This run uses the ASAP7 PDK with modified .lib files. The gates' delay, capacitance and power values were changed, so the results differ from those of the original ASAP7. The other PDK files (.lef, .gds, wire RC) are unchanged.

--- config.mk ---
export PLATFORM = asap7
export DESIGN_NAME = button_conditioner
export DESIGN_NICKNAME = d
export VERILOG_FILES = /design/src/rtl/button_conditioner.sv
export SDC_FILE = /design/constraint.sdc
export NUM_CORES = 1
export LEC_CHECK = 0
export BC_NLDM_LIB_FILES = /design/modified/asap7sc7p5t_AO_RVT_FF_nldm_211120.lib /design/modified/asap7sc7p5t_INVBUF_RVT_FF_nldm_220122.lib /design/modified/asap7sc7p5t_OA_RVT_FF_nldm_211120.lib /design/modified/asap7sc7p5t_SIMPLE_RVT_FF_nldm_211120.lib /design/modified/asap7sc7p5t_SEQ_RVT_FF_nldm_220123.lib
export BUFFER_PORTS_ARGS = -buffer_cell BUFx2_ASAP7_75t_R
export CORE_MARGIN = 1.5
export CORE_UTILIZATION = 55
export CORNER = BC
export DETAILED_ROUTE_END_ITERATION = 12
export PLACE_DENSITY = 0.84
export SKIP_LAST_GASP = 1
export SYNTH_ARGS = -nofsm -noshare
export SYNTH_HDL_FRONTEND = slang
export SYNTH_SLANG_ARGS = --single-unit
export TNS_END_PERCENT = 50
--- constraint.sdc ---
# times in ps, capacitances in fF
create_clock -name clk_in -period 270 [get_ports clk_in]
set_input_delay 13.5 -clock clk_in [delete_from_list [all_inputs] [get_ports clk_in]]
set_output_delay 13.5 -clock clk_in [all_outputs]
set_load 3 [all_outputs]
--- src/rtl/button_conditioner.sv ---
// ---------------------------------------------------------------------------
// button_conditioner
//
// N-channel conditioner for front-panel buttons and switches. Each channel
// runs its raw pin through a synchronizer, a debounce filter, registered
// rise/fall pulse generation, and an auto-repeat FSM that emits a "press"
// pulse on the initial press and then periodically while the button is held.
//
// Ports:
//   clk_in        system clock
//   rst_n_in      asynchronous active-low reset (clears every flop)
//   noisy_in      raw asynchronous pin inputs, one bit per channel
//   repeat_en_in  per-channel auto-repeat enable (synchronous to clk_in)
//   clean_out     debounced level
//   rise_out      one-cycle pulse when clean_out goes 0->1
//   fall_out      one-cycle pulse when clean_out goes 1->0
//   press_out     one-cycle pulse on initial press and on each auto-repeat
// ---------------------------------------------------------------------------
module button_conditioner #(
   parameter int N_CH            = 5,
   parameter int NSYNC           = 3,
   parameter int DEBOUNCE_CYCLES = 1_000_000,
   parameter int REPEAT_DELAY    = 50_000_000,
   parameter int REPEAT_PERIOD   = 10_000_000
) (
   input  logic            clk_in,
   input  logic            rst_n_in,
   input  logic [N_CH-1:0] noisy_in,
   input  logic [N_CH-1:0] repeat_en_in,
   output logic [N_CH-1:0] clean_out,
   output logic [N_CH-1:0] rise_out,
   output logic [N_CH-1:0] fall_out,
   output logic [N_CH-1:0] press_out
);

   // Debounce counter only ever reaches DEBOUNCE_CYCLES-1.
   localparam int CW = $clog2(DEBOUNCE_CYCLES);

   // Repeat timer only ever reaches max(REPEAT_DELAY, REPEAT_PERIOD)-1.
   localparam int RMAX = (REPEAT_DELAY > REPEAT_PERIOD) ? REPEAT_DELAY : REPEAT_PERIOD;
   localparam int TW   = (RMAX > 1) ? $clog2(RMAX) : 1;

   localparam logic [CW-1:0] DB_LAST     = CW'(DEBOUNCE_CYCLES - 1);
   localparam logic [TW-1:0] DELAY_LAST  = TW'(REPEAT_DELAY - 1);
   localparam logic [TW-1:0] PERIOD_LAST = TW'(REPEAT_PERIOD - 1);

   typedef enum logic [1:0] {
      IDLE   = 2'd0,
      DELAY  = 2'd1,
      REPEAT = 2'd2
   } rep_state_t;

   genvar gi;
   generate
      for (gi = 0; gi < N_CH; gi++) begin : g_ch
         logic [NSYNC-1:0] sync_reg;
         logic             synced;
         logic [CW-1:0]    cnt_reg, cnt_next;
         logic             clean_reg, clean_next;
         logic             rise_reg, rise_next;
         logic             fall_reg, fall_next;
         rep_state_t       state_reg, state_next;
         logic [TW-1:0]    timer_reg, timer_next;
         logic             press_reg, press_next;

         // ---------------- synchronizer ----------------
         always_ff @(posedge clk_in or negedge rst_n_in) begin
            if (!rst_n_in) begin
               sync_reg <= '0;
            end else begin
               sync_reg <= {sync_reg[NSYNC-2:0], noisy_in[gi]};
            end
         end

         assign synced = sync_reg[NSYNC-1];

         // ---------------- debounce filter ----------------
         // Any synced cycle that agrees with the clean level restarts the
         // count, so only an uninterrupted run of DEBOUNCE_CYCLES differing
         // samples flips the clean level.
         always_comb begin
            cnt_next   = cnt_reg;
            clean_next = clean_reg;
            rise_next  = 1'b0;
            fall_next  = 1'b0;
            if (synced == clean_reg) begin
               cnt_next = '0;
            end else if (cnt_reg == DB_LAST) begin
               cnt_next   = '0;
               clean_next = ~clean_reg;
               rise_next  = ~clean_reg;
               fall_next  = clean_reg;
            end else begin
               cnt_next = cnt_reg + CW'(1);
            end
         end

         always_ff @(posedge clk_in or negedge rst_n_in) begin
            if (!rst_n_in) begin
               cnt_reg   <= '0;
               clean_reg <= 1'b0;
               rise_reg  <= 1'b0;
               fall_reg  <= 1'b0;
            end else begin
               cnt_reg   <= cnt_next;
               clean_reg <= clean_next;
               rise_reg  <= rise_next;
               fall_reg  <= fall_next;
            end
         end

         // ---------------- auto-repeat FSM ----------------
         // rise_next/fall_next are the edge events that are being registered
         // this cycle, so press_out lines up with rise_out, and a release
         // takes priority over a repeat that would expire on the same edge.
         always_comb begin
            state_next = state_reg;
            timer_next = timer_reg;
            press_next = 1'b0;
            if (fall_next) begin
               state_next = IDLE;
               timer_next = '0;
            end else begin
               case (state_reg)
                  IDLE: begin
                     if (rise_next) begin
                        press_next = 1'b1;
                        state_next = DELAY;
                        timer_next = '0;
                     end
                  end
                  DELAY: begin
                     if (!repeat_en_in[gi]) begin
                        timer_next = '0;
                     end else if (timer_reg == DELAY_LAST) begin
                        press_next = 1'b1;
                        state_next = REPEAT;
                        timer_next = '0;
                     end else begin
                        timer_next = timer_reg + TW'(1);
                     end
                  end
                  REPEAT: begin
                     if (!repeat_en_in[gi]) begin
                        state_next = DELAY;
                        timer_next = '0;
                     end else if (timer_reg == PERIOD_LAST) begin
                        press_next = 1'b1;
                        timer_next = '0;
                     end else begin
                        timer_next = timer_reg + TW'(1);
                     end
                  end
                  default: begin
                     state_next = IDLE;
                     timer_next = '0;
                  end
               endcase
            end
         end

         always_ff @(posedge clk_in or negedge rst_n_in) begin
            if (!rst_n_in) begin
               state_reg <= IDLE;
               timer_reg <= '0;
               press_reg <= 1'b0;
            end else begin
               state_reg <= state_next;
               timer_reg <= timer_next;
               press_reg <= press_next;
            end
         end

         assign clean_out[gi] = clean_reg;
         assign rise_out[gi]  = rise_reg;
         assign fall_out[gi]  = fall_reg;
         assign press_out[gi] = press_reg;
      end
   endgenerate

endmodule

--- asap7_excerpts/config.mk ---
# From asap7/config.mk (excerpt)
# The design's config.mk overrides what is set with ?=.
export DONT_USE_CELLS          = *x1p*_ASAP7* *xp*_ASAP7*
export DONT_USE_CELLS          += SDF* ICG*
export IO_PLACER_H             ?= M4
export IO_PLACER_V             ?= M5
export PLACE_DENSITY ?= 0.60
export MIN_ROUTING_LAYER       ?= M2
export MIN_CLK_ROUTING_LAYER   ?= M4
export MAX_ROUTING_LAYER       ?= M7
--- asap7_excerpts/tech.lef ---
# From asap7/lef/asap7_tech_1x_201209.lef (excerpt)
LAYER M1
  TYPE ROUTING ;
  DIRECTION VERTICAL ;
  PITCH 0.036 ;
  WIDTH 0.018 ;
END M1
LAYER M2
  TYPE ROUTING ;
  DIRECTION HORIZONTAL ;
  WIDTH 0.018 ;
  PITCH 0.045 0.036 ;
END M2
LAYER M3
  TYPE ROUTING ;
  DIRECTION VERTICAL ;
  PITCH 0.036 ;
  WIDTH 0.018 ;
END M3
LAYER M4
  TYPE ROUTING ;
  DIRECTION HORIZONTAL ;
  PITCH 0.048 ;
  WIDTH 0.024 ;
END M4
LAYER M5
  TYPE ROUTING ;
  DIRECTION VERTICAL ;
  PITCH 0.048 ;
  WIDTH 0.024 ;
END M5
LAYER M6
  TYPE ROUTING ;
  DIRECTION HORIZONTAL ;
  PITCH 0.064 ;
  WIDTH 0.032 ;
END M6
LAYER M7
  TYPE ROUTING ;
  DIRECTION VERTICAL ;
  PITCH 0.064 ;
  WIDTH 0.032 ;
  TYPE ROUTING ;
  DIRECTION VERTICAL ;
END M7
# From asap7/lef/asap7sc7p5t_28_R_1x_220121a.lef (excerpt)
SITE asap7sc7p5t
  CLASS CORE ;
  SIZE 0.054 BY 0.270 ;
END asap7sc7p5t
--- asap7_excerpts/setRC.tcl ---
# From asap7/setRC.tcl (excerpt)
# Resistance in kohm and capacitance in fF, per um of wire. Final timing uses extracted values instead.
set_layer_rc -layer M2 -resistance 4.62311E-02 -capacitance 1.84542E-01
set_layer_rc -layer M3 -resistance 3.63251E-02 -capacitance 1.53955E-01
set_layer_rc -layer M4 -resistance 2.03083E-02 -capacitance 1.89434E-01
set_layer_rc -layer M5 -resistance 1.93005E-02 -capacitance 1.71593E-01
set_layer_rc -layer M6 -resistance 1.18619E-02 -capacitance 1.76146E-01
set_layer_rc -layer M7 -resistance 1.25311E-02 -capacitance 1.47030E-01
set_wire_rc -signal -resistance 3.23151E-02 -capacitance 1.73323E-01
set_wire_rc -clock -resistance 5.13971E-02 -capacitance 1.44549E-01
--- asap7_excerpts/modified/cells.lib ---
/* Modified .lib (not the original ASAP7 values) */
/* Excerpt of the modified library that the flow read. Cells: for some kinds of gate, the type with
   the most total area after synthesis (run 1). It also covers part of the worst setup path after
   synthesis (run 1). Some of that path's arcs have their delay table, with only the index points
   near the path's slews and loads. The other tables are samples, cut to their first index points.
   All files have the units and conditions of the first. Everything else is left out. */
/* /design/modified/asap7sc7p5t_AO_RVT_FF_nldm_211120.lib (modified) */
library (asap7sc7p5t_AO_RVT_FF_nldm_211120) {
  delay_model : table_lookup;
  capacitive_load_unit (1,ff);
  leakage_power_unit : "1pW";
  time_unit : "1ps";
  voltage_unit : "1V";
  input_threshold_pct_fall : 50;
  input_threshold_pct_rise : 50;
  nom_voltage : 0.77;
  output_threshold_pct_fall : 50;
  output_threshold_pct_rise : 50;
  slew_lower_threshold_pct_fall : 10;
  slew_lower_threshold_pct_rise : 10;
  slew_upper_threshold_pct_fall : 90;
  slew_upper_threshold_pct_rise : 90;
  lu_table_template (delay_template_7x7_x1) {
    variable_1 : input_net_transition;
    variable_2 : total_output_net_capacitance;
  }
  cell (AO21x1_ASAP7_75t_R) {
    area : 0.08748;
    leakage_power () {
      value : 48.3889;
    }
    pin (Y) {
      direction : output;
      function : "(A1 * A2) + (B)";
    }
    pin (A1) {
      direction : input;
      capacitance : 0.682009;
    }
    pin (A2) {
      direction : input;
      capacitance : 0.69759;
    }
    pin (B) {
      direction : input;
      capacitance : 0.697909;
    }
  }
  cell (AOI211x1_ASAP7_75t_R) {
    area : 0.17496;
    pin (Y) {
      direction : output;
      function : "(!A1 * !B * !C) + (!A2 * !B * !C)";
      timing () {
        related_pin : "A1";
        timing_sense : negative_unate;
        timing_type : combinational;
        cell_fall (delay_template_7x7_x1) {
          index_1 ("20, 40, 80");
          index_2 ("0.72, 1.44");
          values ( \
            "13.4945, 16.5814", \
            "16.357, 19.7365", \
            "20.5838, 24.7183" \
          );
        }
      }
    }
    pin (A1) {
      direction : input;
      capacitance : 1.00735;
    }
    pin (A2) {
      direction : input;
      capacitance : 1.0967;
    }
    pin (B) {
      direction : input;
      capacitance : 1.07258;
    }
    pin (C) {
      direction : input;
      capacitance : 1.16565;
    }
  }
}
/* /design/modified/asap7sc7p5t_INVBUF_RVT_FF_nldm_220122.lib (modified) */
library (asap7sc7p5t_INVBUF_RVT_FF_nldm_211120) {
  lu_table_template (delay_template_7x7_x1) {
    variable_1 : input_net_transition;
    variable_2 : total_output_net_capacitance;
  }
  cell (BUFx2_ASAP7_75t_R) {
    area : 0.0729;
    leakage_power () {
      value : 78.2807;
    }
    pin (Y) {
      direction : output;
      function : "A";
      timing () {
        related_pin : "A";
        timing_sense : positive_unate;
        timing_type : combinational;
        cell_fall (delay_template_7x7_x1) {
          index_1 ("10, 20, 40");
          index_2 ("2.88, 5.76, 11.52, 23.04");
          values ( \
            "13.1063, 15.9838, 21.2581, 31.498", \
            "15.4883, 18.3679, 23.6102, 33.8445", \
            "19.2001, 22.1779, 27.489, 37.7364" \
          );
        }
      }
    }
    pin (A) {
      direction : input;
      capacitance : 0.565501;
    }
  }
  cell (INVx1_ASAP7_75t_R) {
    area : 0.04374;
    leakage_power () {
      value : 22.5052;
    }
    pin (Y) {
      direction : output;
      function : "!A";
      timing () {
        related_pin : "A";
        timing_sense : negative_unate;
        timing_type : combinational;
        cell_rise (delay_template_7x7_x1) {
          index_1 ("5, 10");
          index_2 ("0.72, 1.44");
          values ( \
            "3.50068, 4.83177", \
            "4.49689, 5.96524" \
          );
        }
      }
    }
    pin (A) {
      direction : input;
      capacitance : 1.0119;
    }
  }
}
/* /design/modified/asap7sc7p5t_OA_RVT_FF_nldm_211120.lib (modified) */
library (asap7sc7p5t_OA_RVT_FF_nldm_211120) {
  lu_table_template (delay_template_7x7_x1) {
    variable_1 : input_net_transition;
    variable_2 : total_output_net_capacitance;
  }
  cell (OAI21x1_ASAP7_75t_R) {
    area : 0.11664;
    leakage_power () {
      value : 76.0069;
    }
    pin (Y) {
      direction : output;
      function : "(!A1 * !A2) + (!B)";
      timing () {
        related_pin : "A1";
        timing_sense : negative_unate;
        timing_type : combinational;
        cell_rise (delay_template_7x7_x1) {
          index_1 ("5, 10");
          index_2 ("0.72, 1.44, 2.88");
          values ( \
            "5.26063, 6.58263, 9.14043", \
            "6.29937, 7.60063, 10.1663" \
          );
        }
      }
    }
    pin (A1) {
      direction : input;
      capacitance : 1.38792;
    }
    pin (A2) {
      direction : input;
      capacitance : 1.20839;
    }
    pin (B) {
      direction : input;
      capacitance : 1.54436;
    }
  }
}
/* /design/modified/asap7sc7p5t_SIMPLE_RVT_FF_nldm_211120.lib (modified) */
library (asap7sc7p5t_SIMPLE_RVT_FF_nldm_250407) {
  lu_table_template (delay_template_7x7) {
    variable_1 : input_net_transition;
    variable_2 : total_output_net_capacitance;
  }
  power_lut_template (power_template_7x7) {
    variable_1 : input_transition_time;
    variable_2 : total_output_net_capacitance;
  }
  cell (AND3x1_ASAP7_75t_R) {
    area : 0.08748;
    cell_leakage_power : 44.4928;
    leakage_power () {
      value : 44.4928;
    }
    pin (Y) {
      direction : output;
      function : "(A * B * C)";
      timing () {
        related_pin : "A";
        timing_sense : positive_unate;
        timing_type : combinational;
        cell_rise (delay_template_7x7) {
          index_1 ("20, 40");
          index_2 ("1.44, 2.88, 5.76, 11.52");
          values ( \
            "14.5936, 17.4907, 22.6919, 32.6218", \
            "16.8291, 19.8009, 25.1074, 35.0787" \
          );
        }
      }
      internal_power () {
        related_pin : "C";
        rise_power (power_template_7x7) {
          index_1 ("5, 10");
          index_2 ("0.72, 1.44");
          values ( \
            "0.220896, 0.226895", \
            "0.214383, 0.220317" \
          );
        }
      }
    }
    pin (A) {
      direction : input;
      capacitance : 0.757854;
    }
    pin (B) {
      direction : input;
      capacitance : 0.710439;
    }
    pin (C) {
      direction : input;
      capacitance : 0.748684;
    }
  }
  cell (NAND2x1_ASAP7_75t_R) {
    area : 0.08748;
    cell_leakage_power : 40.1625;
    leakage_power () {
      value : 40.1625;
    }
    pin (Y) {
      direction : output;
      function : "(!A) + (!B)";
      timing () {
        related_pin : "A";
        timing_sense : negative_unate;
        timing_type : combinational;
        cell_rise (delay_template_7x7) {
          index_1 ("5, 10");
          index_2 ("0.72, 1.44");
          values ( \
            "7.057, 8.87905", \
            "8.54852, 10.3815" \
          );
        }
      }
      internal_power () {
        related_pin : "B";
        rise_power (power_template_7x7) {
          index_1 ("5, 10");
          index_2 ("0.72, 1.44");
          values ( \
            "0.142446, 0.155739", \
            "0.129919, 0.141452" \
          );
        }
      }
    }
    pin (A) {
      direction : input;
      capacitance : 1.07898;
    }
    pin (B) {
      direction : input;
      capacitance : 1.08055;
    }
  }
  cell (NOR2x1_ASAP7_75t_R) {
    area : 0.08748;
    cell_leakage_power : 37.6158;
    leakage_power () {
      value : 37.6158;
    }
    pin (Y) {
      direction : output;
      function : "(!A * !B)";
      timing () {
        related_pin : "B";
        timing_sense : negative_unate;
        timing_type : combinational;
        cell_rise (delay_template_7x7) {
          index_1 ("5, 10, 20, 40");
          index_2 ("1.44, 2.88, 5.76");
          values ( \
            "8.09409, 11.9545, 19.5317", \
            "9.6187, 13.5106, 21.1161", \
            "12.1405, 16.6958, 24.339", \
            "15.4079, 21.3558, 30.6919" \
          );
        }
      }
    }
    pin (A) {
      direction : input;
      capacitance : 1.59058;
    }
    pin (B) {
      direction : input;
      capacitance : 1.61212;
    }
  }
  cell (OR3x1_ASAP7_75t_R) {
    area : 0.08748;
    cell_leakage_power : 56.7892;
    leakage_power () {
      value : 56.7892;
    }
    pin (Y) {
      direction : output;
      function : "(A) + (B) + (C)";
    }
    pin (A) {
      direction : input;
      capacitance : 0.640621;
    }
    pin (B) {
      direction : input;
      capacitance : 0.600923;
    }
    pin (C) {
      direction : input;
      capacitance : 0.633343;
    }
  }
  cell (OR5x1_ASAP7_75t_R) {
    area : 0.11664;
    pin (Y) {
      direction : output;
      function : "(A) + (B) + (C) + (D) + (E)";
      timing () {
        related_pin : "E";
        timing_sense : positive_unate;
        timing_type : combinational;
        cell_fall (delay_template_7x7) {
          index_1 ("10, 20, 40, 80");
          index_2 ("2.88, 5.76");
          values ( \
            "23.5907, 28.5175", \
            "24.4315, 29.351", \
            "25.8222, 30.76", \
            "27.7157, 32.7238" \
          );
        }
      }
    }
    pin (A) {
      direction : input;
      capacitance : 0.555993;
    }
    pin (B) {
      direction : input;
      capacitance : 0.512028;
    }
    pin (C) {
      direction : input;
      capacitance : 0.510065;
    }
    pin (D) {
      direction : input;
      capacitance : 0.510462;
    }
    pin (E) {
      direction : input;
      capacitance : 0.550416;
    }
  }
  cell (TIEHIx1_ASAP7_75t_R) {
    area : 0.04374;
    cell_leakage_power : 0.614041;
    leakage_power () {
      value : 0.614041;
    }
    pin (H) {
      direction : output;
      function : "1";
    }
  }
  cell (XOR2x2_ASAP7_75t_R) {
    area : 0.16038;
    cell_leakage_power : 146.68;
    leakage_power () {
      value : 146.68;
    }
    pin (Y) {
      direction : output;
      function : "(A * !B) + (!A * B)";
      timing () {
        related_pin : "B";
        timing_sense : non_unate;
        timing_type : combinational;
        cell_rise (delay_template_7x7) {
          index_1 ("10, 20");
          index_2 ("1.44, 2.88");
          values ( \
            "25.8999, 28.5782", \
            "28.9193, 31.5952" \
          );
        }
      }
    }
    pin (A) {
      direction : input;
      capacitance : 0.985868;
    }
    pin (B) {
      direction : input;
      capacitance : 1.07092;
    }
  }
}
/* /design/modified/asap7sc7p5t_SEQ_RVT_FF_nldm_220123.lib (modified) */
library (asap7sc7p5t_SEQ_RVT_FF_nldm_220123) {
  lu_table_template (delay_template_7x7) {
    variable_1 : input_net_transition;
    variable_2 : total_output_net_capacitance;
  }
  power_lut_template (passive_power_template_7x1) {
    variable_1 : input_transition_time;
  }
  cell (DFFASRHQNx1_ASAP7_75t_R) {
    area : 0.37908;
    leakage_power () {
      value : 108.682;
    }
    pin (QN) {
      direction : output;
      function : "IQN";
      timing () {
        related_pin : "CLK";
        timing_sense : non_unate;
        timing_type : rising_edge;
        cell_fall (delay_template_7x7) {
          index_1 ("5, 10");
          index_2 ("2.88, 5.76");
          values ( \
            "38.3404, 46.2397", \
            "39.6015, 47.4984" \
          );
        }
      }
    }
    pin (CLK) {
      direction : input;
      capacitance : 0.709444;
      internal_power () {
        when : "(!D * !RESETN * !SETN * !QN)";
        rise_power (passive_power_template_7x1) {
          index_1 ("5, 10, 20");
          values ( \
            "0.204045, 0.201093, 0.198233" \
          );
        }
      }
    }
    pin (D) {
      direction : input;
      capacitance : 0.879035;
    }
    pin (RESETN) {
      direction : input;
      capacitance : 1.1321;
    }
    pin (SETN) {
      direction : input;
      capacitance : 1.64189;
    }
    ff (IQN,IQNN) {
      clear : "!SETN";
      clocked_on : "CLK";
      next_state : "!D";
      preset : "!RESETN";
    }
  }
}
(results with the modified .lib)
---- The excerpt's cells in the synthesized netlist (run 1) ----
cells by type
  library cell      count  area of all instances (sq um)
  DFFASRHQNx1       275    104.247
  AND3x1            160    13.997
  NAND2x1           96     8.398
  AO21x1            93     8.136
  INVx1             185    8.092
  OR3x1             89     7.786
  OAI21x1           55     6.415
  XOR2x2            30     4.811
  BUFx2             62     4.520
  OR5x1             28     3.266
  NOR2x1            36     3.149
  AOI211x1          3      0.525
  TIEHIx1           1      0.044
  other types (35)  385    41.845
  total             1498   215.230

---- Slew, load and delay along the worst setup path after synthesis (run 1) ----
Ideal clock, no wire load.
launch
  path kind ............................... register to register
  clock arrival at the launching flip-flop .. 0.0 ps
arcs
  library cell  timing arc  edges         input slew (ps)  fanout  output load (fF)  cell delay (ps)
  DFFASRHQNx1   CLK to QN   rise to fall  0.0              5       4.10              40.4
  OR5x1         E to Y      fall to fall  26.7             5       4.56              27.8
  NOR2x1        B to Y      fall to rise  17.8             3       3.00              16.3
  AND3x1        A to Y      rise to rise  23.3             5       4.56              20.9
  AOI211x1      A1 to Y     rise to fall  20.2             2       1.13              15.3
  BUFx2         A to Y      fall to fall  21.4             10      5.94              18.8
  OR3x1         A to Y      fall to fall  13.6             5       4.24              17.7
  XOR2x2        B to Y      fall to rise  14.7             1       0.67              25.9
  AND2x2        B to Y      rise to rise  7.0              1       0.88              9.2
end of the path
  arrival time ............................ 192.3 ps
  required time ........................... 258.1 ps
  slack ................................... 65.8 ps

(results with the modified .lib)
==> key figures, run 1 <==
Yosys
  • Ys flop type: DFFASRHQNx1
  • Synthesized area per cell: 0.144 sq um
  • Sequential area share after synthesis: about half
  • Dominant cells by area after synthesis: DFFASRHQNx1 48%, AND3x1 6.5%, NAND2x1 3.9%
  • Most frequent cells after synthesis: 275 x DFFASRHQNx1, 185 x INVx1, 160 x AND3x1, 96 x NAND2x1, 93 x AO21x1
  • Synth area leader: DFFASRHQNx1
  • Synth warn: 1
  • Yosys cell types: 48
  • Top cell type's share of synthesized area: approximately 48%
  • Cells after synthesis: 1,498
  • Ys async rst share: 100%
  • Synthesized area: 215 sq um
  • Synth Register Bits: 275
  • Most frequent cell after synthesis: DFFASRHQNx1

Final layout
  • Final #Nets: 1,846
  • Number of flip-flops in the largest register: 130
  • Post-route insts no fill: ~2,000
  • ANT cells: 0
  • Area delta synth->final: 13.0%
  • Layout Utilization: 63.3%
  • Ratio of cells with drive above 1 in the final layout: 21.0%
  • Filler Cell Count: 1,911

Worst setup path
  • Worst setup EP type: flip-flop
  • Required time of the critical path: 315 ps
  • Start point of the critical path: g_ch[3].cnt_reg[0]
  • Critical path class: reg -> reg
  • CP startpoint kind: flip-flop
  • Slowest CP cell: DFFASRHQNx1
  • Worst Setup EP: g_ch[3].timer_reg[21]
  • Reg2reg end: g_ch[3].timer_reg[21]
  • Path depth of the worst reg2reg path: 8
  • CP peak stage delay: 44 ps
  • Cell family contributing the most delay on the critical path: simple AND/OR/NAND/NOR gates
  • Worst path bufs/invs: 1
  • Crit-path cells: OR5x1 > NOR2x1 > AND3x1 > AOI211x1 > BUFx3 > OR3x1 > XOR2x2 > AND2x2
  • CP Depth: 8
  • Reg2Reg Launch Point: g_ch[3].cnt_reg[0]
  • Largest fanout on the critical path: 29
  • Critical path arrival: 271 ps
  • R2R setup slack: about 44 ps

Timing
  • Final setup viols: 0
  • Clock Skew: 5.53 ps
  • Crit path time final: ~230 ps
  • Final Hold Fails: 0
  • Fin Hold WS: 3.33 ps
  • Max_slew headroom: around a quarter
  • Tcrit/Tclk final: 83.7%
  • Fmax: 4420 MHz
  • Worst Tran Pin Value: between 200 and 250 ps
  • Count of final max-slew check failures: 0
  • RSZ-0062 raised after global routing: false
  • Setup TNS Final: 0 ps

Floorplanning
  • Chip width: 22.8 um
  • Site Rows: 72
  • Die height: 22.8 um
  • Die ar.: 519 sq um
  • Core area: 384 sq um
  • Top-level port count: 32
  • Initial core utilization: 56.0%

Clock network
  • CTS tree: done
  • Clock latency at the later pin of the worst-skew pair: 56 ps
  • H-Tree Depth: 2
  • Num Clock Sinks: 275
  • TritonCTS buffer count: 39
  • Worst-path clk slew: 9 ps
  • Resize count post-CTS: 0
  • Max Buffers Root-to-Sink: 3
  • CTS Root Cell: BUFx4

Run
  • Max_cap viols: 0

Global route
  • Gr ovfl total: 0
  • First-pass GRT wire length: 6080 um
  • Vias in the first global route: 13,600
  • Largest net degree at the start of global routing: 83
  • Total track usage: 8.41%

Routing
  • Detailed Route Iter0 Violations: 485
  • Avg WL per Cell: between 1.5 and 2 um
  • DRC: 0
  • Total wire length: 3580 um
  • Final ANT Viol Nets: 0
  • DR vias: roughly 15,000
  • First-pass DRT Iterations: 6
  • Vias per std cell: 7.40

Power and ir drop
  • Peak supply drop: 3.97 mV
  • Leakage: between 80 and 90 nW
  • Pwr dens: 9810 nW/um^2

Placed design
  • Port Buffers: 31
  • DP Wirelength: 2440 um
  • DP Cell Count: 1,879
  • Routability cong.: 0.560

Hold path
  • Hold_sp: repeat_en_in[2]
  • Worst min path class: in -> reg

Status
  • Outcome: finished clean
[cell type report]
type | instances | area, sq um | share of cell area (%)
Clock buffer | 65 | 10.2 | 4.21
Clock inverter | 2 | 0.131 | 0.0540
Inverter | 186 | 8.15 | 3.35
Multi-Input combinational cell | 958 | 96.5 | 39.7
Sequential cell | 275 | 104 | 42.9
Tap cell | 144 | 4.20 | 1.73
Tie cell | 275 | 12.0 | 4.95
Timing Repair Buffer | 99 | 7.67 | 3.15
[what timing repair did]
item                                   in CTS  in global routing
endpoints found under the hold margin     295                  0
setup buffers                               0                  0
hold buffers                               58                  0
[cells by family after synthesis]
group,Yosys count,share of synthesized area [%]
and+or+nand+nor,668,29.3
DFF,275,48.4
buffers and inverters,264,6.69
AOI/OAI and AO/OA,251,12.7
xor gates and xnor gates,39,2.92
other,1,0.0203
[stage by stage]
step / total power [mW] / cell area [sq um] / setup slack [ps]
6_report: 2.39 / 243 / 43.9
2_1_floorplan: 0.694 / 227 / 65.8
3_3_place_gp: 0.742 / 229 / 50.1
5_1_grt: 2.47 / 243 / 40.0
3_5_place_dp: 0.744 / 229 / 47.8
4_1_cts: 2.40 / 243 / 47.0
[layer usage]
metal | GRT usage (%) | routed length [um] | vias to the layer above
M1 | - | - | 5591
M2 | 20.1 | 1320 | 8304
M3 | 17.6 | 1860 | 852
M4 | 1.84 | 327 | 78
M5 | 1.59 | 75 | 0
M6 | 0 | 0 | 0
M7 | 0 | 0 | -
[power by group]
group          total, mW  switching [mW]  internal (mW)
Combinational      0.179           0.140         0.0390
Clock               1.63           0.690          0.944
Sequential         0.573          0.0209          0.552
Total               2.39           0.851           1.54
[cell usage in the layout, fill, tap and decap left out, types with 55 or more instances in the layout]
master       count
OR4x1           58
AND3x1         160
NAND2x1         96
TIEHIx1        275
AND2x2          63
AO21x1          93
OAI21x1         55
INVx1          185
OR3x1           89
DFFASRHQNx1    275
BUFx2           88
[worst min path at each step]
stage	endpoint	slack (ps)	depth (start not counted)
finish	g_ch[2].state_reg[1]	3	6
global route	g_ch[4].state_reg[0]	1	6
CTS	g_ch[2].state_reg[1]	0.5	6
detailed placement	g_ch[3].sync_reg[0]	14	1
global placement	g_ch[0].sync_reg[0]	14	1
floorplan	g_ch[0].clean_reg	-0.4	0
[worst register-to-register path, stage delays in order, from the launching register on]
cell         delay, ps
DFFASRHQNx1         44
OR5x1               29
NOR2x1              18
AND3x1              22
AOI211x1            15
BUFx3               25
OR3x1               27
XOR2x2              27
AND2x2               9
Note: power is estimated with default switching activity, not from simulation.
==> run 2: changes to the inputs <==
==> constraint.sdc (replaced) <==
# times in ps, capacitances in fF
create_clock -name clk_in -period 220 [get_ports clk_in]
set_input_delay 11 -clock clk_in [delete_from_list [all_inputs] [get_ports clk_in]]
set_output_delay 11 -clock clk_in [all_outputs]
set_load 3 [all_outputs]
(results with the modified .lib)
==> key figures, run 2 (same netlist as run 1, synthesis figures left out) <==
Status
  • Outcome: finished clean

Clock network
  • CTS Root Cell: BUFx4
  • Num Clock Sinks: 275 (unchanged)
  • Max Buffers Root-to-Sink: 3 (unchanged)
  • H-Tree Depth: 2 (unchanged)
  • CTS tree: done
  • Clock latency at the later pin of the worst-skew pair: 56 ps (about the same)
  • TritonCTS buffer count: 40 (+2.6%)
  • Worst-path clk slew: 10 ps (about the same)

Worst setup path
  • Required time of the critical path: 262 ps (-53 ps)
  • CP startpoint kind: flip-flop
  • Largest fanout on the critical path: 29 (unchanged)
  • Worst setup EP type: flip-flop
  • Critical path class: reg -> reg
  • Critical path arrival: 254 ps (-17 ps)

Power and ir drop
  • Pwr Total: 2.98 mW (+25%)
  • Clock network fraction of total power: 68.5% (about the same)
  • Pint: 1.92 mW (+25%)
  • NetSw: 1.06 mW (+24%)
  • Comb power frac: 8.1% (+0.6 points)
  • Peak supply drop: 4.91 mV (+24%)
  • Pwr dens: 12,100 nW/um^2 (+23%)
  • Switching Share: 35.5% (-0.13 points)
  • Leakage: 84.7 nW (+5.0%)
  • Part of the power in registers: 23.4% (-0.6 points)

Placed design
  • DP Wirelength: 2490 um (+1.7%)
  • Placement Cell Area: 232 sq um (+1.5%)
  • Port Buffers: 31 (unchanged)
  • Routability cong.: 0.554 (-0.96%)

Timing
  • Crit path time final: 212 ps (-14.3 ps)
  • Clock Skew: 4.37 ps (-1.16 ps)
  • Tcrit/Tclk final: 96.3% (+13 points)
  • Count of final max-slew check failures: 0 (unchanged)
  • Fmax: 4720 MHz (+6.8%)
  • Setup TNS Final: 0 ps (unchanged)
  • Worst Tran Pin Value: 122 ps (-122 ps)
  • Final Hold Fails: 0 (unchanged)
  • RSZ-0062 raised after global routing: false
  • Final setup viols: 0 (unchanged)
  • Max_slew headroom: 61.9% (+38 points)

Routing
  • DRC: 0 (unchanged)
  • DR vias: 14,900 (+0.19%)
  • First-pass DRT Iterations: 4 (-2)
  • Vias per std cell: 7.27 (-1.7%)
  • Avg WL per Cell: 1.76 um (-1.4%)
  • Final ANT Viol Nets: 0 (unchanged)
  • Total wire length: 3600 um (+0.50%)
  • Detailed Route Iter0 Violations: 434 (-11%)

Global route
  • Total track usage: 8.52% (+0.12 points)
  • First-pass GRT wire length: 6170 um (+1.5%)
  • Gr ovfl total: 0 (unchanged)
  • Vias in the first global route: 13,800 (+2.1%)
  • Largest net degree at the start of global routing: 51 (-39%)

Final layout
  • Ratio of cells with drive above 1 in the final layout: 22.6% (+1.6 points)
  • Area taken by multi-input logic gates: 96.5 sq um (unchanged)
  • Register area: 104 sq um (unchanged)
  • Filler Cell Count: 1,897 (-0.73%)
  • Commonest cells after routing, fill and taps aside: 275 x DFFASRHQNx1, 275 x TIEHIx1, 185 x INVx1, 160 x AND3x1, 96 x NAND2x1
  • ANT cells: 0 (unchanged)
  • Fin area: 247 sq um (+1.6%)
  • Number of flip-flops in the largest register: 130 (unchanged)
  • Area delta synth->final: 14.8%
  • Layout Utilization: 64.3% (+1.0 points)
  • Final #Nets: 1,887 (+2.2%)

Hold path
  • Worst min path class: in -> reg

Floorplanning
  • Site Rows: 72 (unchanged)
  • Top-level port count: 32 (unchanged)
  • Initial core utilization: 56.0% (unchanged)
  • Core area: 384 sq um (unchanged)
  • Chip width: 22.8 um (unchanged)
  • Die height: 22.8 um (unchanged)
  • Die ar.: 519 sq um (unchanged)

Run
  • Max_cap viols: 0 (unchanged)
-- run 2: changes by cell type in the layout (fill, tap and decap cells not counted) --
cell,before,now
BUFx12,6,9
BUFx2,88,91
BUFx3,6,39
BUFx5,19,11
BUFx6f,5,9
BUFx8,35,37
INVx2,2,4
-- run 2: critical path: stages (launching register included) --
cell and delay [ps]:
DFFASRHQNx1 40, AND4x1 16, AND5x1 22, AND3x1 20
AOI211x1 17, BUFx6f 16, OR3x1 21, XOR2x2 27
AND2x2 9
-- run 2: per-stage QoR --
stage | worst slack (ps) | hold slack [ps] | std cells
3_3_place_gp | 12.1 | 11.5 | 1915
2_1_floorplan | 15.8 | -2.86 | 1772
6_report | 8.24 | 6.15 | 2043
3_5_place_dp | 9.31 | 11.5 | 1915
4_1_cts | 8.15 | 3.28 | 2042
5_1_grt | 3.47 | 3.68 | 2043
-- run 2: metal layers --
layer	up-vias	routed length (um)	GRT usage (%)
M1	5670	-	-
M6	0	0	0
M7	-	0	0
M5	0	84	1.67
M4	96	312	1.85
M2	8269	1340	20.3
M3	818	1870	17.8
-- run 2: power by group through the flow --
stage                     sequential (mW)  clock, mW  combinational [mW]
after floorplan                     0.713          0               0.139
after global routing                0.697       2.13               0.256
after detailed placement            0.709          0               0.218
after global placement              0.709          0               0.216
final                               0.697       2.04               0.241
after CTS                           0.697       2.06               0.239
-- run 2: area by class of cell --
cell class	instances	share of cell area (%)
Sequential cell	275	42.2
Multi-Input combinational cell	958	39.1
Tie cell	275	4.87
Timing Repair Buffer	139	4.60
Clock buffer	62	4.19
Inverter	186	3.30
Tap cell	144	1.70
Clock inverter	4	0.100
-- run 2: final timing paths --
path | from | endpoint | slack, ps | cells past startpoint
worst max-delay path | g_ch[3].cnt_reg[11] | g_ch[3].timer_reg[21] | 8 | 8
worst min-delay path | repeat_en_in[1] | g_ch[1].state_reg[0] | 6 | 7
worst max register to register | g_ch[3].cnt_reg[11] | g_ch[3].timer_reg[21] | 8 | 8
worst min register to register | g_ch[4].sync_reg[0] | g_ch[4].sync_reg[1] | 24 | 1
max in group asynchronous | rst_n_in | g_ch[1].timer_reg[1] | 122 | 7
min in group asynchronous | rst_n_in | g_ch[2].cnt_reg[15] | 8 | 6
-- run 2: repair_timing --
| item | CTS | global route |
|---|---|---|
| hold buffers | 61 | 0 |
| setup buffers | 0 | 1 |
| gates resized for setup | 0 | 0 |
| endpoints found under the hold margin | 268 | 0 |
| endpoints found under the setup margin | 0 | 1 |
==> run 3: changes to the inputs <==
--- a/config.mk
+++ b/config.mk
@@ -8,11 +8,12 @@
 export BC_NLDM_LIB_FILES = /design/modified/asap7sc7p5t_AO_RVT_FF_nldm_211120.lib /design/modified/asap7sc7p5t_INVBUF_RVT_FF_nldm_220122.lib /design/modified/asap7sc7p5t_OA_RVT_FF_nldm_211120.lib /design/modified/asap7sc7p5t_SIMPLE_RVT_FF_nldm_211120.lib /design/modified/asap7sc7p5t_SEQ_RVT_FF_nldm_220123.lib
 export BUFFER_PORTS_ARGS = -buffer_cell BUFx2_ASAP7_75t_R
 export CORE_MARGIN = 1.5
-export CORE_UTILIZATION = 55
+export CORE_UTILIZATION = 35
 export CORNER = BC
 export DETAILED_ROUTE_END_ITERATION = 12
-export PLACE_DENSITY = 0.84
+export PLACE_DENSITY = 0.62
 export SKIP_LAST_GASP = 1
+export SLEW_MARGIN = 20
 export SYNTH_ARGS = -nofsm -noshare
 export SYNTH_HDL_FRONTEND = slang
 export SYNTH_SLANG_ARGS = --single-unit
(results with the modified .lib)
==> key figures, run 3 (same netlist as run 1, synthesis figures left out) <==
Status
  • Outcome: finished clean

Final layout
  • Final #Nets: 1,865 (-1.2%)
  • Filler Cell Count: 2,887 (+52%)
  • Commonest cells after routing, fill and taps aside: 275 x DFFASRHQNx1, 275 x TIEHIx1, 185 x INVx1, 160 x AND3x1, 96 x NAND2x1
  • Post-route insts no fill: 2,045 (+0.098%)
  • ANT cells: 0 (unchanged)
  • Ratio of cells with drive above 1 in the final layout: 21.1% (-1.5 points)
  • Area delta synth->final: 13.8%
  • Number of flip-flops in the largest register: 130 (unchanged)

Worst setup path
  • Most frequent CP cell: OR5x1
  • Worst setup EP type: flip-flop
  • Largest fanout on the critical path: 23 (-21%)
  • CP peak stage delay: 40 ps (about the same)
  • Critical path arrival: 249 ps (-5 ps)
  • Required time of the critical path: 257 ps (-5 ps)
  • Cell family contributing the most delay on the critical path: simple AND/OR/NAND/NOR gates
  • Critical path class: reg -> reg
  • CP startpoint kind: flip-flop
  • Slowest CP cell: DFFASRHQNx1
  • Worst path bufs/invs: 1 (unchanged)
  • Crit-path cells: OR5x1 > NOR2x1 > AND3x1 > AOI211x1 > BUFx3 > OR5x1 > OAI21x1 > AO22x1

Floorplanning
  • Die ar.: 773 sq um (+49%)
  • Top-level port count: 32 (unchanged)
  • Core area: 609 sq um (+59%)
  • Site Rows: 91 (+26%)
  • Chip width: 27.8 um (+22%)
  • Initial core utilization: 35.3% (-21 points)
  • Die height: 27.8 um (+22%)

Clock network
  • CTS tree: done
  • H-Tree Depth: 1 (-1)
  • CTS Root Cell: BUFx8
  • Setup repair bufs after CTS: 0 (unchanged)
  • TritonCTS buffer count: 19 (-53%)
  • Clock latency at the later pin of the worst-skew pair: 54 ps (-2 ps)
  • Worst-path clk slew: 13 ps (+3 ps)
  • Num Clock Sinks: 275 (unchanged)
  • Max Buffers Root-to-Sink: 3 (unchanged)

Run
  • Max_cap viols: 0 (unchanged)

Routing
  • DRC: 0 (unchanged)
  • DR WL M4: 213 um (-32%)
  • Final ANT Viol Nets: 0 (unchanged)
  • Vias per std cell: 7.17 (-1.3%)
  • M2 WL: 1590 um (+19%)
  • Avg WL per Cell: 1.86 um (+5.4%)
  • DR vias: 14,700 (-1.2%)
  • M3 WL: 1920 um (+2.6%)
  • Total wire length: 3800 um (+5.5%)
  • Detailed Route Iter0 Violations: 330 (-24%)
  • First-pass DRT Iterations: 4 (unchanged)

Timing
  • Final Hold Fails: 0 (unchanged)
  • Count of final max-slew check failures: 0 (unchanged)
  • Final setup viols: 0 (unchanged)
  • Clock Skew: 7.59 ps (+3.22 ps)
  • Worst Tran Pin Value: 112 ps (-10.3 ps)
  • Max_slew headroom: 65.1% (+3.2 points)
  • Crit path time final: 212 ps (+0.0956 ps)
  • Fmax: 4720 MHz (about the same)
  • RSZ-0062 raised after global routing: false
  • Tcrit/Tclk final: 96.3% (about the same)
  • Setup WS post-layout: 8.14 ps (-0.0956 ps)
  • Setup TNS Final: 0 ps (unchanged)

Global route
  • Largest net degree at the start of global routing: 51 (unchanged)
  • Total track usage: 5.89% (-2.6 points)
  • Gr ovfl total: 0 (unchanged)
  • First-pass GRT wire length: 6360 um (+3.2%)
  • Vias in the first global route: 13,700 (-0.85%)

Placed design
  • DP Wirelength: 2620 um (+5.6%)
  • Port Buffers: 31 (unchanged)
  • Pre-CTS WS: 14.4 ps (+5.06 ps)
  • Routability cong.: 0.557 (+0.47%)
  • DP Cell Count: 1,955 (+2.1%)

Power and ir drop
  • Leakage: 82.4 nW (-2.7%)
  • Pwr dens: 10,700 nW/um^2 (-12%)
  • Peak supply drop: 5.78 mV (+18%)

Hold path
  • Worst min path class: in -> async
-- run 3: changes by cell type in the layout (fill, tap and decap cells not counted), sizes merged --
cell	change
BUF	-40
INV	+4
-- run 3: worst paths after layout --
| path | from | endpoint | slack (ps) | depth (start not counted) |
|---|---|---|---|---|
| max | g_ch[3].cnt_reg[2] | g_ch[3].timer_reg[14] | 8 | 8 |
| min | rst_n_in | g_ch[0].timer_reg[2] | 0.5 | 6 |
| max reg2reg | g_ch[3].cnt_reg[2] | g_ch[3].timer_reg[14] | 8 | 8 |
| min reg2reg | g_ch[0].sync_reg[0] | g_ch[0].sync_reg[1] | 23 | 1 |
| max in group asynchronous | rst_n_in | g_ch[4].cnt_reg[11] | 134 | 7 |
| min in group clk_in | repeat_en_in[0] | g_ch[0].state_reg[1] | 3 | 6 |
-- run 3: per-layer routing --
metal | global-route usage (%) | part of all wire (%) | vias to the layer above
M7 | 0 | 0 | -
M6 | 0 | 0 | 0
M1 | - | - | 5613
M4 | 0.825 | 5.6 | 59
M3 | 12.2 | 50 | 508
M2 | 14.5 | 42 | 8492
M5 | 0.995 | 1.9 | 0
-- run 3: timing repair --
action / in CTS / in global routing
resized for setup: 0 / 0
hold endpoints to repair: 157 / 0
hold buffers: 58 / 0
-- run 3: worst min-delay path, cell delays in order --
cell and delay [ps]:
BUFx2 7, BUFx2 8, BUFx2 8, BUFx2 9, BUFx6f 9, BUFx6f 16
-- run 3: area by class of cell --
class / instances / area, sq um / area share, %
clock buffers: 23 / 6.36 / 2.60
clock inverters: 8 / 0.656 / 0.268
inverters: 186 / 8.15 / 3.33
multi-input cells: 958 / 96.5 / 39.4
flip-flops and latches: 275 / 104 / 42.6
well taps: 182 / 5.31 / 2.17
tie cells: 275 / 12.0 / 4.91
repair buffers: 138 / 11.5 / 4.72
-- run 3: metrics by stage --
stage               cell area [sq um]  total power [mW]  utilization (%)  hold slack, ps
global placement                  233             0.929             38.3            11.5
detailed placement                233             0.931             38.3            11.5
finish                            245              2.61             40.2           0.460
CTS                               245              2.65             40.2           0.730
global route                      245              2.71             40.2           0.988
floorplan                         227             0.851                -           -2.86
-- run 3: power breakdown --
group	leakage (nW)	switching [mW]	internal, mW
sequential	16.0	0.0193	0.675
clock	6.02	0.876	0.794
combinational	60.4	0.183	0.0623
total	82.4	1.08	1.53
